$ cat src/rtl/serial_subtractor.sv
// -----------------------------------------------------------------------------
// serial_subtractor
//
// Bit-serial, LSB-first unsigned subtractor: diff = a - b mod 2^WIDTH, one bit
// per clock through a single registered borrow. A start/busy/done handshake
// lets a control FSM issue operations and collect diff and the final borrow.
//
// Timing (accepting start edge = edge 0):
//   edges 1..WIDTH  : SHIFT, one result bit per edge, busy = 1
//   after edge WIDTH: diff/borrow_out updated, done = 1 for one cycle (DONE)
//   DONE accepts a new start, so back-to-back throughput is WIDTH+1 cycles.
//
// Optional feature (compile-time macro SERIAL_SUBTRACTOR_ADD_MODE_EN):
//   adds a 1-bit `mode` input captured on accepted start. mode=1 subtracts,
//   mode=0 adds and borrow_out then reports the carry out. Without the macro
//   the port is absent and the block only subtracts.
//
// WIDTH legal range: 2..32.
// -----------------------------------------------------------------------------
module serial_subtractor #(
    parameter int WIDTH = 8
) (
    input  logic             clk,
    input  logic             rst_n,
    input  logic             start,
    input  logic [WIDTH-1:0] a,
    input  logic [WIDTH-1:0] b,
`ifdef SERIAL_SUBTRACTOR_ADD_MODE_EN
    input  logic             mode,
`endif
    output logic             busy,
    output logic             done,
    output logic [WIDTH-1:0] diff,
    output logic             borrow_out
);

    // Counter wide enough to hold 0..WIDTH-1; the final SHIFT edge is the one
    // taken while the counter reads WIDTH-1.
    localparam int             CNT_W    = $clog2(WIDTH + 1);
    localparam logic [CNT_W-1:0] LAST_CNT = CNT_W'(WIDTH - 1);

    typedef enum logic [1:0] {
        ST_IDLE  = 2'd0,
        ST_SHIFT = 2'd1,
        ST_DONE  = 2'd2
    } state_e;

    state_e             state_q, state_d;
    logic [WIDTH-1:0]   a_sh_q, a_sh_d;     // minuend, consumed LSB first
    logic [WIDTH-1:0]   b_sh_q, b_sh_d;     // subtrahend, consumed LSB first
    logic [WIDTH-1:0]   work_q, work_d;     // result bits enter at the MSB
    logic               bor_q, bor_d;       // running borrow (or carry)
    logic [CNT_W-1:0]   cnt_q, cnt_d;       // SHIFT edges taken so far
    logic [WIDTH-1:0]   diff_q, diff_d;     // last completed result
    logic               borrow_q, borrow_d; // last completed final borrow

    logic               start_accept;
    logic               sub_sel;            // 1 = subtract, 0 = add
    logic               a_bit, b_bit, p_bit;
    logic               d_bit;
    logic               bor_next;

    // A request is honoured in IDLE and in DONE; while shifting it is ignored.
    assign start_accept = start && (state_q != ST_SHIFT);

`ifdef SERIAL_SUBTRACTOR_ADD_MODE_EN
    logic mode_q, mode_d;

    // Operation direction is frozen for the whole operation at start.
    always_comb begin
        mode_d = mode_q;
        if (start_accept) begin
            mode_d = mode;
        end
    end

    // Mode register; cleared to subtract-off (add) state on reset.
    always_ff @(posedge clk or negedge rst_n) begin
        if (!rst_n) begin
            mode_q <= 1'b0;
        end else begin
            mode_q <= mode_d;
        end
    end

    assign sub_sel = mode_q;
`else
    assign sub_sel = 1'b1;
`endif

    // Single-bit full subtractor / full adder slice on the current LSBs.
    always_comb begin
        a_bit = a_sh_q[0];
        b_bit = b_sh_q[0];
        p_bit = a_bit ^ b_bit;
        d_bit = p_bit ^ bor_q;
        if (sub_sel) begin
            bor_next = (~a_bit & b_bit) | (~p_bit & bor_q);
        end else begin
            bor_next = (a_bit & b_bit) | (bor_q & p_bit);
        end
    end

    // Next-state and datapath control.
    always_comb begin
        // NOTE: every signal gets a default before the case so no path leaves
        // one unassigned, which would otherwise infer a latch.
        state_d  = state_q;
        a_sh_d   = a_sh_q;
        b_sh_d   = b_sh_q;
        work_d   = work_q;
        bor_d    = bor_q;
        cnt_d    = cnt_q;
        diff_d   = diff_q;
        borrow_d = borrow_q;

        case (state_q)
            ST_IDLE, ST_DONE: begin
                state_d = ST_IDLE;
                if (start_accept) begin
                    a_sh_d  = a;
                    b_sh_d  = b;
                    work_d  = '0;
                    bor_d   = 1'b0;
                    cnt_d   = '0;
                    state_d = ST_SHIFT;
                end
            end

            ST_SHIFT: begin
                a_sh_d = a_sh_q >> 1;
                b_sh_d = b_sh_q >> 1;
                work_d = {d_bit, work_q[WIDTH-1:1]};
                bor_d  = bor_next;
                cnt_d  = cnt_q + 1'b1;
                if (cnt_q == LAST_CNT) begin
                    // Publish using the bit computed this very edge.
                    diff_d   = {d_bit, work_q[WIDTH-1:1]};
                    borrow_d = bor_next;
                    state_d  = ST_DONE;
                end
            end

            default: begin
                state_d = ST_IDLE;
            end
        endcase
    end

    // State and datapath registers with asynchronous active-low clear.
    always_ff @(posedge clk or negedge rst_n) begin
        if (!rst_n) begin
            // NOTE: the shift and work registers are ordinary flops, not a
            // memory, so clearing them on reset is cheap and keeps every
            // observable value defined after an aborted operation.
            state_q  <= ST_IDLE;
            a_sh_q   <= '0;
            b_sh_q   <= '0;
            work_q   <= '0;
            bor_q    <= 1'b0;
            cnt_q    <= '0;
            diff_q   <= '0;
            borrow_q <= 1'b0;
        end else begin
            // NOTE: non-blocking assignments so every register samples the
            // pre-edge values regardless of statement order.
            state_q  <= state_d;
            a_sh_q   <= a_sh_d;
            b_sh_q   <= b_sh_d;
            work_q   <= work_d;
            bor_q    <= bor_d;
            cnt_q    <= cnt_d;
            diff_q   <= diff_d;
            borrow_q <= borrow_d;
        end
    end

    // Handshake outputs decode directly from the registered state.
    assign busy       = (state_q == ST_SHIFT);
    assign done       = (state_q == ST_DONE);
    assign diff       = diff_q;
    assign borrow_out = borrow_q;

endmodule
$ cat config.mk
export PLATFORM = ihp-sg13g2
export DESIGN_NAME = serial_subtractor
export DESIGN_NICKNAME = d
export VERILOG_FILES = /design/src/rtl/serial_subtractor.sv
export SDC_FILE = /design/constraint.sdc
export NUM_CORES = 1
export LEC_CHECK = 0
export BUFFER_PORTS_ARGS = -buffer_cell sg13g2_buf_2
export CAP_MARGIN = 10
export CORE_AREA = 17 17 104 116
export DETAILED_ROUTE_END_ITERATION = 10
export DIE_AREA = 0 0 121 133
export SYNTH_ARGS = -nofsm -noshare
export SYNTH_HDL_FRONTEND = slang
export SYNTH_SLANG_ARGS = --single-unit
export TNS_END_PERCENT = 1
$ cat constraint.sdc
create_clock -name clk -period 1.15 [get_ports clk]
set_input_delay 0.23 -clock clk [delete_from_list [all_inputs] [get_ports clk]]
set_output_delay 0.23 -clock clk [all_outputs]
set_load 0.05 [all_outputs]
==> results.cfg, run 1 <==
[yosys]
synth-simple-area-share_pct = 7.70
yosysWarningCount = 1
synth_flop_cell = dfrbpq_1
yosysTopAreaCell = dfrbpq_1
ys_ff_latch = 39
synth_common_cells = dfrbpq_1 (39), mux2_1 (38), o21ai_1 (12)
synth.most_common_cell = dfrbpq_1
synthXorXnorAreaFrac_pct = 0.892
synth-seq-area-share_pct = 58.7
synthCells = 136
yosys-top-cells-area = dfrbpq_1 (59%), mux2_1 (21%), o21ai_1 (3.3%)
syn_area_per_cell_um2 = 23.9
synth_compound_area_share_pct = 5.08
muxShareOfSynthArea_pct = 21.2
synth_area_mm2 = 0.00325
synth_comb_area_leader = multiplexers
synth.top_cell.area_share_pct = 58.7
synth_nets = 155
synth_cell_types = 24

[critical_path]
path_class = reg -> out
crit_end = busy
slowest_delay_ns = 0.18
critical_path.startpoint = state_q[1]$_DFFE_PN0P_
worstPathRequired_ns = 0.92
r2r_cells = 4
worstPathArrival_ns = 0.83
path_max_fanout = 8
critPathLaunchType = flop
regToRegSetupSlack_ns = 0.11
r2r_start = cnt_q[0]$_DFFE_PN0P_
end_kind = primary output
crit_chain = nand2b_2 -> inv_2 -> buf_4
reg2reg_to = diff[1]$_DFFE_PN0P_
cp_slowest_cell = dfrbpq_1

[grt]
grt.metal2_usage_pct = 13.2
track_usage_pct = 4.71
grt-busiest-layer = Metal2
grt_overflow = 0
grt_max_degree = 9
grt_pass1_vias = 1241
antenna_found_initial = 0
grt_util_metal3_pct = 6.36
gr-usage-metal4_pct = 0
grt_pass1_wl_um = 8160

[drt]
wl_um = 5020
drt_iter0_drc = 61
num_vias = 1089
route.metal3.wl_um = 1850
routedLengthmetal2_um = 3100
dr.pass1.iters = 4
wire_per_inst_um = 27.3
routed_via_density = 5.92
wl_metal4_um = 63
route.detailed.drc = 0
antenna_left = 0

[clock_tree]
clkSinkCount = 39
clk_pin_slew_ns = 0.04
cts_tree = built
clk_latency_ns = 0.22
root_buffer = buf_4
numCtsBuffers = 9
cts_setup_buffers = 0
htreeDepth = 3
clk_path_buf_depth = 2

[floorplan]
die_y_um = 133
initial_core_util_pct = 39.8
placeableCoreArea_mm2 = 0.00816
pin_count = 30
fp-row-count = 25
dieArea_mm2 = 0.0161
fp.dieW_um = 121
taps = 0

[power_and_ir_drop]
leakagePower_nw = 304
power.density_mw_per_mm2 = 1370
seqPwrFrac_pct = 57.8
cell_internal_pwr_mw = 3.73
pwr-share-clk_pct = 11.3
p_total_mw = 5.01
ir_drop_uv = 8460
p_comb_share_pct = 30.9
p_sw_share_pct = 25.5
p_sw_mw = 1.28

[sta]
rsz0062_at_grt = false
drv_fanout = 0
finalCritPeriodShare_pct = 92.0
finalSetupViolations = 0
fin_skew_ns = 0.00313
worst_pin_slew_ns = 0.230
fmax_ghz = 0.946
min_period_ns = 1.06
slew_headroom_pct = 90.8
worst_slack_ns = 0.0926
slew_viol_final = 0
setup-tns-final_ns = 0
hold_viol = 0

[placed_design]
place_ws_ns = 0.108
gp_congestion = 0.453
hpwl_um = 3940
io_buffer_count = 29
dpl.cell_count = 174

[cells_and_area]
drive_above_1_share_pct = 25.5
final_cells = 184
num_antenna_cells = 0
syn_to_final_growth_pct = 12.1
fin_nets = 204

[worst_hold_path]
hold_class = in -> reg

[status]
status = finished clean

[flow_run]
drv_cap = 0
-- registers in the layout (all words and copies together) (netlist names) --
signal	flops
state_q	2
diff	8
b_sh_q	8
a_sh_q	8
borrow_out	1
cnt_q	4
work_q	7
bor_q	1
-- stage by stage --
stage               hold slack (ns)  cell area [µm²]  util (%)
CTS                           0.170             3640      44.6
global placement              0.284             3510      42.9
finish                        0.174             3650      44.7
global route                  0.161             3650      44.7
floorplan                     0.267             3250         -
detailed placement            0.290             3510      42.9
-- kinds of logic after synthesis --
family                 count (synthesis)
AO/OA/AOI/OAI                         17
XOR/XNOR                               2
buffers and inverters                 14
flip-flops                            39
multiplexers                          38
AND/OR/NAND/NOR                       26
-- power groups by stage --
stage                     Sequential, mW  Clock [mW]  Combinational (mW)
after CTS                           2.90       0.583                1.56
after detailed placement            2.92           0                1.55
after global routing                2.95       0.635                1.68
final                               2.89       0.567                1.55
after global placement              2.90           0                1.51
after floorplan                     3.10           0                1.03
-- worst max-delay path: cells and delay by family, from the launching register on --
kind / cells / cell delay [ns]
buf+inv: 2 / 0.28
simple gates: 1 / 0.16
flops: 1 / 0.18
-- placed cells by master, fill, tap and decap left out, drive strengths merged --
cell | netlist | routed
buf | 7 | 54
dfrbpq | 39 | 39
mux2 | 38 | 38
o21ai | 12 | 12
nand2 | 9 | 9
inv | 7 | 8
nand3 | 6 | 6
a21o | 3 | 3
nand2b | 2 | 2
nor2b | 2 | 2
xnor2 | 2 | 2
and3 | 2 | 2
a21oi | 2 | 2
nor3 | 1 | 1
nor2 | 1 | 1
or2 | 1 | 1
and2 | 1 | 1
or3 | 1 | 1
-- worst min-delay path by stage --
stage               depth (start not counted)             startpoint                     to
floorplan                                   2  work_q[1]$_DFFE_PN0P_  work_q[1]$_DFFE_PN0P_
global placement                            2  work_q[1]$_DFFE_PN0P_  work_q[1]$_DFFE_PN0P_
detailed placement                          2  a_sh_q[7]$_DFFE_PN0P_  a_sh_q[7]$_DFFE_PN0P_
CTS                                         3                   a[7]  a_sh_q[7]$_DFFE_PN0P_
global route                                3                   a[7]  a_sh_q[7]$_DFFE_PN0P_
finish                                      3                   a[7]  a_sh_q[7]$_DFFE_PN0P_
-- routing by layer --
layer / vias to the layer above / part of all wire, %
Metal2: 479 / 62
Metal5: - / 0
Metal4: 0 / 1.3
Metal3: 12 / 37
Metal1: 598 / -
-- cell type report --
| cell class | count | area (µm²) |
|---|---|---|
| multi-input combinational | 83 | 1130 |
| inverter | 7 | 39.9 |
| clock inverter | 1 | 5.44 |
| timing repair buffer | 45 | 426 |
| sequential | 39 | 1910 |
| fill | 475 | 4520 |
| clock buffer | 9 | 131 |
-- what timing repair did --
item                                    in CTS  in global routing
resized for setup                            0                  1
endpoints found under the setup margin       0                  1
hold buffers                                 0                  0
hold endpoints to repair                     0                  0
Note: power is estimated with default switching activity, not from simulation.
==> inputs of run 2 (changes only) <==
CORE_AREA = 17 17 91 101   (was 17 17 104 116)
DIE_AREA = 0 0 108 118   (was 0 0 121 133)
PLACE_DENSITY = 0.8   (was unset)
==> run 2 against run 1 <==
Against the previous run:
- clock power increased by 1%
- critical path depth grew 1
- sequential power barely moved
- non-clock buffer count is 1 lower
- first-iteration DRC count is 28% lower
- critical path type is now reg -> reg
- critical endpoint is now diff[2]$_DFFE_PN0P_
- largest power group unchanged
==> results.cfg, run 2 (synthesis gave the netlist of run 1 again) <==
[sta]
min_period_ns = 1.08
finalSetupViolations = 0
worst_pin_slew_ns = 0.233
hold_viol = 0
drv_fanout = 0
setup-tns-final_ns = 0
fin_skew_ns = 0.00568
finalCritPeriodShare_pct = 93.7
rsz0062_at_grt = false
slew_headroom_pct = 90.7
slew_viol_final = 0
fmax_ghz = 0.928

[drt]
wire_per_inst_um = 26.0
antenna_left = 0
num_vias = 1090
drt_iter0_drc = 44
dr.pass1.iters = 4
wl_um = 4760
route.detailed.drc = 0
routed_via_density = 5.96

[critical_path]
worstPathRequired_ns = 1.26
crit_chain = nand3_1 -> nor3_2 -> buf_2 -> mux2_1
slowest_delay_ns = 0.25
end_kind = flop
cp_slowest_cell = dfrbpq_1
path_class = reg -> reg
critPathLaunchType = flop
path_max_fanout = 8
worstPathArrival_ns = 1.19
r2r_cells = 4

[worst_hold_path]
holdPathStages = 3
hold_class = in -> reg

[floorplan]
taps = 0
fp-row-count = 21
initial_core_util_pct = 55.8
die_y_um = 118
fp.dieW_um = 108
placeableCoreArea_mm2 = 0.00583
pin_count = 30
dieArea_mm2 = 0.0127

[cells_and_area]
nFillCells = 293
fin_nets = 203
design_area_mm2 = 0.00360
syn_to_final_growth_pct = 10.7
fin_util_pct = 61.7
final_common_cell = dfrbpq_1
num_antenna_cells = 0
regArea_mm2 = 0.00191
layout_common_cells = dfrbpq_1 (39), mux2_1 (38), buf_2 (33), o21ai_1 (12), buf_1 (11)
multi_input_area_mm2 = 0.00113
drive_above_1_share_pct = 25.7

[power_and_ir_drop]
p_sw_share_pct = 25.8
pwr-share-clk_pct = 11.5
p_comb_share_pct = 30.4
p_sw_mw = 1.29
seqPwrFrac_pct = 58.1
power.density_mw_per_mm2 = 1390
ir_drop_uv = 9270
leakagePower_nw = 159
cell_internal_pwr_mw = 3.70
p_total_mw = 4.99

[grt]
antenna_found_initial = 0
grt_pass1_vias = 1192
grt_max_degree = 9
grt_pass1_wl_um = 7750
grt_overflow = 0
track_usage_pct = 5.71

[placed_design]
io_buffer_count = 29
hpwl_um = 3730
dpl-instance-area_mm2 = 0.00346
gp_congestion = 0.474

[clock_tree]
cts_setup_buffers = 0
clk_path_buf_depth = 2
cts_hold_buffers = 0
cts_tree = built
post_cts_resize_count = 0
root_buffer = buf_4
clk_pin_slew_ns = 0.04
clk_latency_ns = 0.22
clkSinkCount = 39
numCtsBuffers = 9
htreeDepth = 3

[flow_run]
drv_cap = 0

[status]
status = finished clean
run 2: worst paths after layout:
check                                      startpoint               endpoint  slack (ns)
worst min-delay path                             a[7]  a_sh_q[7]$_DFFE_PN0P_        0.17
worst max register to register   cnt_q[0]$_DFFE_PN0P_    diff[2]$_DFFE_PN0P_        0.07
worst min register to register  b_sh_q[7]$_DFFE_PN0P_  b_sh_q[7]$_DFFE_PN0P_        0.30
max in group asynchronous                       rst_n  work_q[5]$_DFFE_PN0P_        0.60
worst max-delay path             cnt_q[0]$_DFFE_PN0P_    diff[2]$_DFFE_PN0P_        0.07
min in group asynchronous                       rst_n  b_sh_q[5]$_DFFE_PN0P_        0.25
run 2: metrics by stage:
stage	instances	hold slack (ns)	worst slack, ns
after floorplan	136	0.267	0.295
after global placement	173	0.287	0.181
after detailed placement	173	0.291	0.0966
after CTS	183	0.161	0.0623
after global routing	183	0.161	0.00426
final	183	0.170	0.0725
run 2: critical path: cells and delay by family (launching register included):
| family | cells | cell delay, ns |
|---|---|---|
| buffers and inverters | 1 | 0.19 |
| flip-flops | 1 | 0.25 |
| multiplexers | 1 | 0.18 |
| AND/OR/NAND/NOR | 2 | 0.34 |
run 2: power groups by stage:
stage | Sequential, mW | Clock [mW] | Combinational [mW]
after floorplan | 3.10 | 0 | 1.03
after global placement | 2.90 | 0 | 1.48
after detailed placement | 2.93 | 0 | 1.52
after CTS | 2.91 | 0.591 | 1.53
after global routing | 2.95 | 0.649 | 1.65
final | 2.90 | 0.574 | 1.52
run 2: area by class of cell:
| cell class | count | area share, % |
|---|---|---|
| clock buffer | 9 | 3.63 |
| clock inverter | 1 | 0.151 |
| inverter | 7 | 1.11 |
| multi-input combinational | 83 | 31.5 |
| sequential | 39 | 53.1 |
| timing repair buffer | 44 | 10.5 |
run 2: per-layer routing:
| layer | global-route usage [%] | part of all wire (%) | wire [µm] |
|---|---|---|---|
| Metal5 | 0 | 0 | 0 |
| Metal3 | 8.19 | 41 | 1980 |
| Metal2 | 15.7 | 58 | 2760 |
| Metal4 | 0.0767 | 0.61 | 29 |
==> inputs of run 3 (changes only) <==
BUFFER_PORTS_ARGS = unset   (was -buffer_cell sg13g2_buf_2)
CORE_AREA = 17 17 101 87   (was 17 17 91 101)
DIE_AREA = 0 0 118 104   (was 0 0 108 118)
DONT_BUFFER_PORTS = 1   (was unset)
PLACE_DENSITY = 0.78   (was 0.8)
==> run 3 against run 2 <==
Against the previous run:
- cell area decreased by 8.1%
- setup slack better by 0.030 ns
- fmax up 2.8%
- clock power barely moved
- core utilization down 3.5 points
- via count down 9.8%
- non-clock buffer count shrank 34
- global-route usage is 0.30 points lower
- power down 3.6%
- hold slack got worse by 0.065 ns
- sequential share of layout area grew 4.7 points
==> results.cfg, run 3 (synthesis gave the netlist of run 1 again) <==
[status]
status = finished clean

[cells_and_area]
regArea_mm2 = 0.00191
design_area_mm2 = 0.00331
num_antenna_cells = 0
final_common_cell = dfrbpq_1
final_cells = 149
fin_nets = 169
drive_above_1_share_pct = 10.1
multi_input_area_mm2 = 0.00113
syn_to_final_growth_pct = 1.73
layout_common_cells = dfrbpq_1 (39), mux2_1 (38), o21ai_1 (12), buf_4 (9), buf_1 (9)
nFillCells = 277

[sta]
hold_viol = 0
fin_skew_ns = 0.00421
fmax_ghz = 0.954
setup-tns-final_ns = 0
slew_headroom_pct = 90.2
slew_viol_final = 0
worst_slack_ns = 0.102
whs_ns = 0.106
finalCritPeriodShare_pct = 91.1
min_period_ns = 1.05
drv_fanout = 0
finalSetupViolations = 0
rsz0062_at_grt = false
worst_pin_slew_ns = 0.245

[grt]
grt_max_degree = 40
grt_pass1_wl_um = 6910
track_usage_pct = 5.41
grt_overflow = 0
grt_pass1_vias = 1057
antenna_found_initial = 0

[drt]
wire_per_inst_um = 28.9
routed_via_density = 6.60
route.detailed.drc = 0
wl_um = 4300
num_vias = 983
drt_iter0_drc = 61
dr.pass1.iters = 4
antenna_left = 0

[clock_tree]
clk_latency_ns = 0.22
cts_setup_buffers = 0
htreeDepth = 3
root_buffer = buf_4
numCtsBuffers = 9
cts_hold_buffers = 0
clk_pin_slew_ns = 0.04
clkSinkCount = 39
clk_path_buf_depth = 2
post_cts_resize_count = 0
cts_tree = built

[floorplan]
fp-row-count = 18
die_y_um = 104
fp.dieW_um = 118
placeableCoreArea_mm2 = 0.00568
taps = 0
initial_core_util_pct = 57.2
dieArea_mm2 = 0.0123
pin_count = 30

[critical_path]
worstPathArrival_ns = 1.15
crit_cells = 4
critPathLaunchType = flop
path_max_fanout = 8
end_kind = flop
cp_top_family = multiplexers
cp_common_cell = mux2_1
path_buf_inv = 1
cp_slowest_cell = buf_1
r2r_cells = 4
worstPathRequired_ns = 1.26
slowest_delay_ns = 0.23
crit_chain = nand2b_2 -> buf_1 -> mux2_1 -> mux2_1
path_class = reg -> reg

[power_and_ir_drop]
power.density_mw_per_mm2 = 1450
ir_drop_uv = 9110
leakagePower_nw = 168

[placed_design]
hpwl_um = 3120
dpl-instance-area_mm2 = 0.00317
place_ws_ns = 0.111
io_buffer_count = 0
dpl.cell_count = 139
gp_congestion = 0.484

[worst_hold_path]
hold_class = in -> async

[flow_run]
drv_cap = 0
run 3: cell count changes in the layout (fill, tap and decap cells not counted):
cell | previous run | this run
buf_1 | 11 | 9
buf_2 | 33 | 0
buf_8 | 0 | 1
run 3: routing by layer:
layer	vias up	wire, µm	track usage, %
Metal5	-	0	0
Metal4	0	30	0.196
Metal3	2	1900	8.25
Metal2	451	2370	14.0
Metal1	530	-	-
run 3: where the power goes:
group | internal [mW] | switching (mW) | total, mW
logic | 0.637 | 0.458 | 1.09
registers | 2.67 | 0.471 | 3.15
clock network | 0.289 | 0.282 | 0.571
total | 3.60 | 1.21 | 4.81
run 3: cell type report:
| type | count | share of cell area (%) |
|---|---|---|
| inverter | 7 | 1.21 |
| clock inverter | 1 | 0.164 |
| multi-input combinational | 83 | 34.3 |
| clock buffer | 9 | 3.95 |
| sequential | 39 | 57.7 |
| timing repair buffer | 10 | 2.69 |
run 3: metrics by stage:
step	power, mW	utilization (%)
floorplan	4.13	-
global placement	4.23	55.8
detailed placement	4.27	55.8
CTS	4.86	58.2
global route	5.06	58.2
finish	4.81	58.2
run 3: path summary, 6_finish.rpt:
check,startpoint,endpoint,slack [ns]
setup / recovery,state_q[0]$_DFFE_PN0P_,b_sh_q[0]$_DFFE_PN0P_,0.10
hold / removal,rst_n,diff[3]$_DFFE_PN0P_,0.11
setup reg to reg,state_q[0]$_DFFE_PN0P_,b_sh_q[0]$_DFFE_PN0P_,0.10
hold reg to reg,work_q[7]$_DFFE_PN0P_,work_q[6]$_DFFE_PN0P_,0.30
max in group asynchronous,rst_n,b_sh_q[7]$_DFFE_PN0P_,1.01
min in group clk,b[7],b_sh_q[7]$_DFFE_PN0P_,0.11
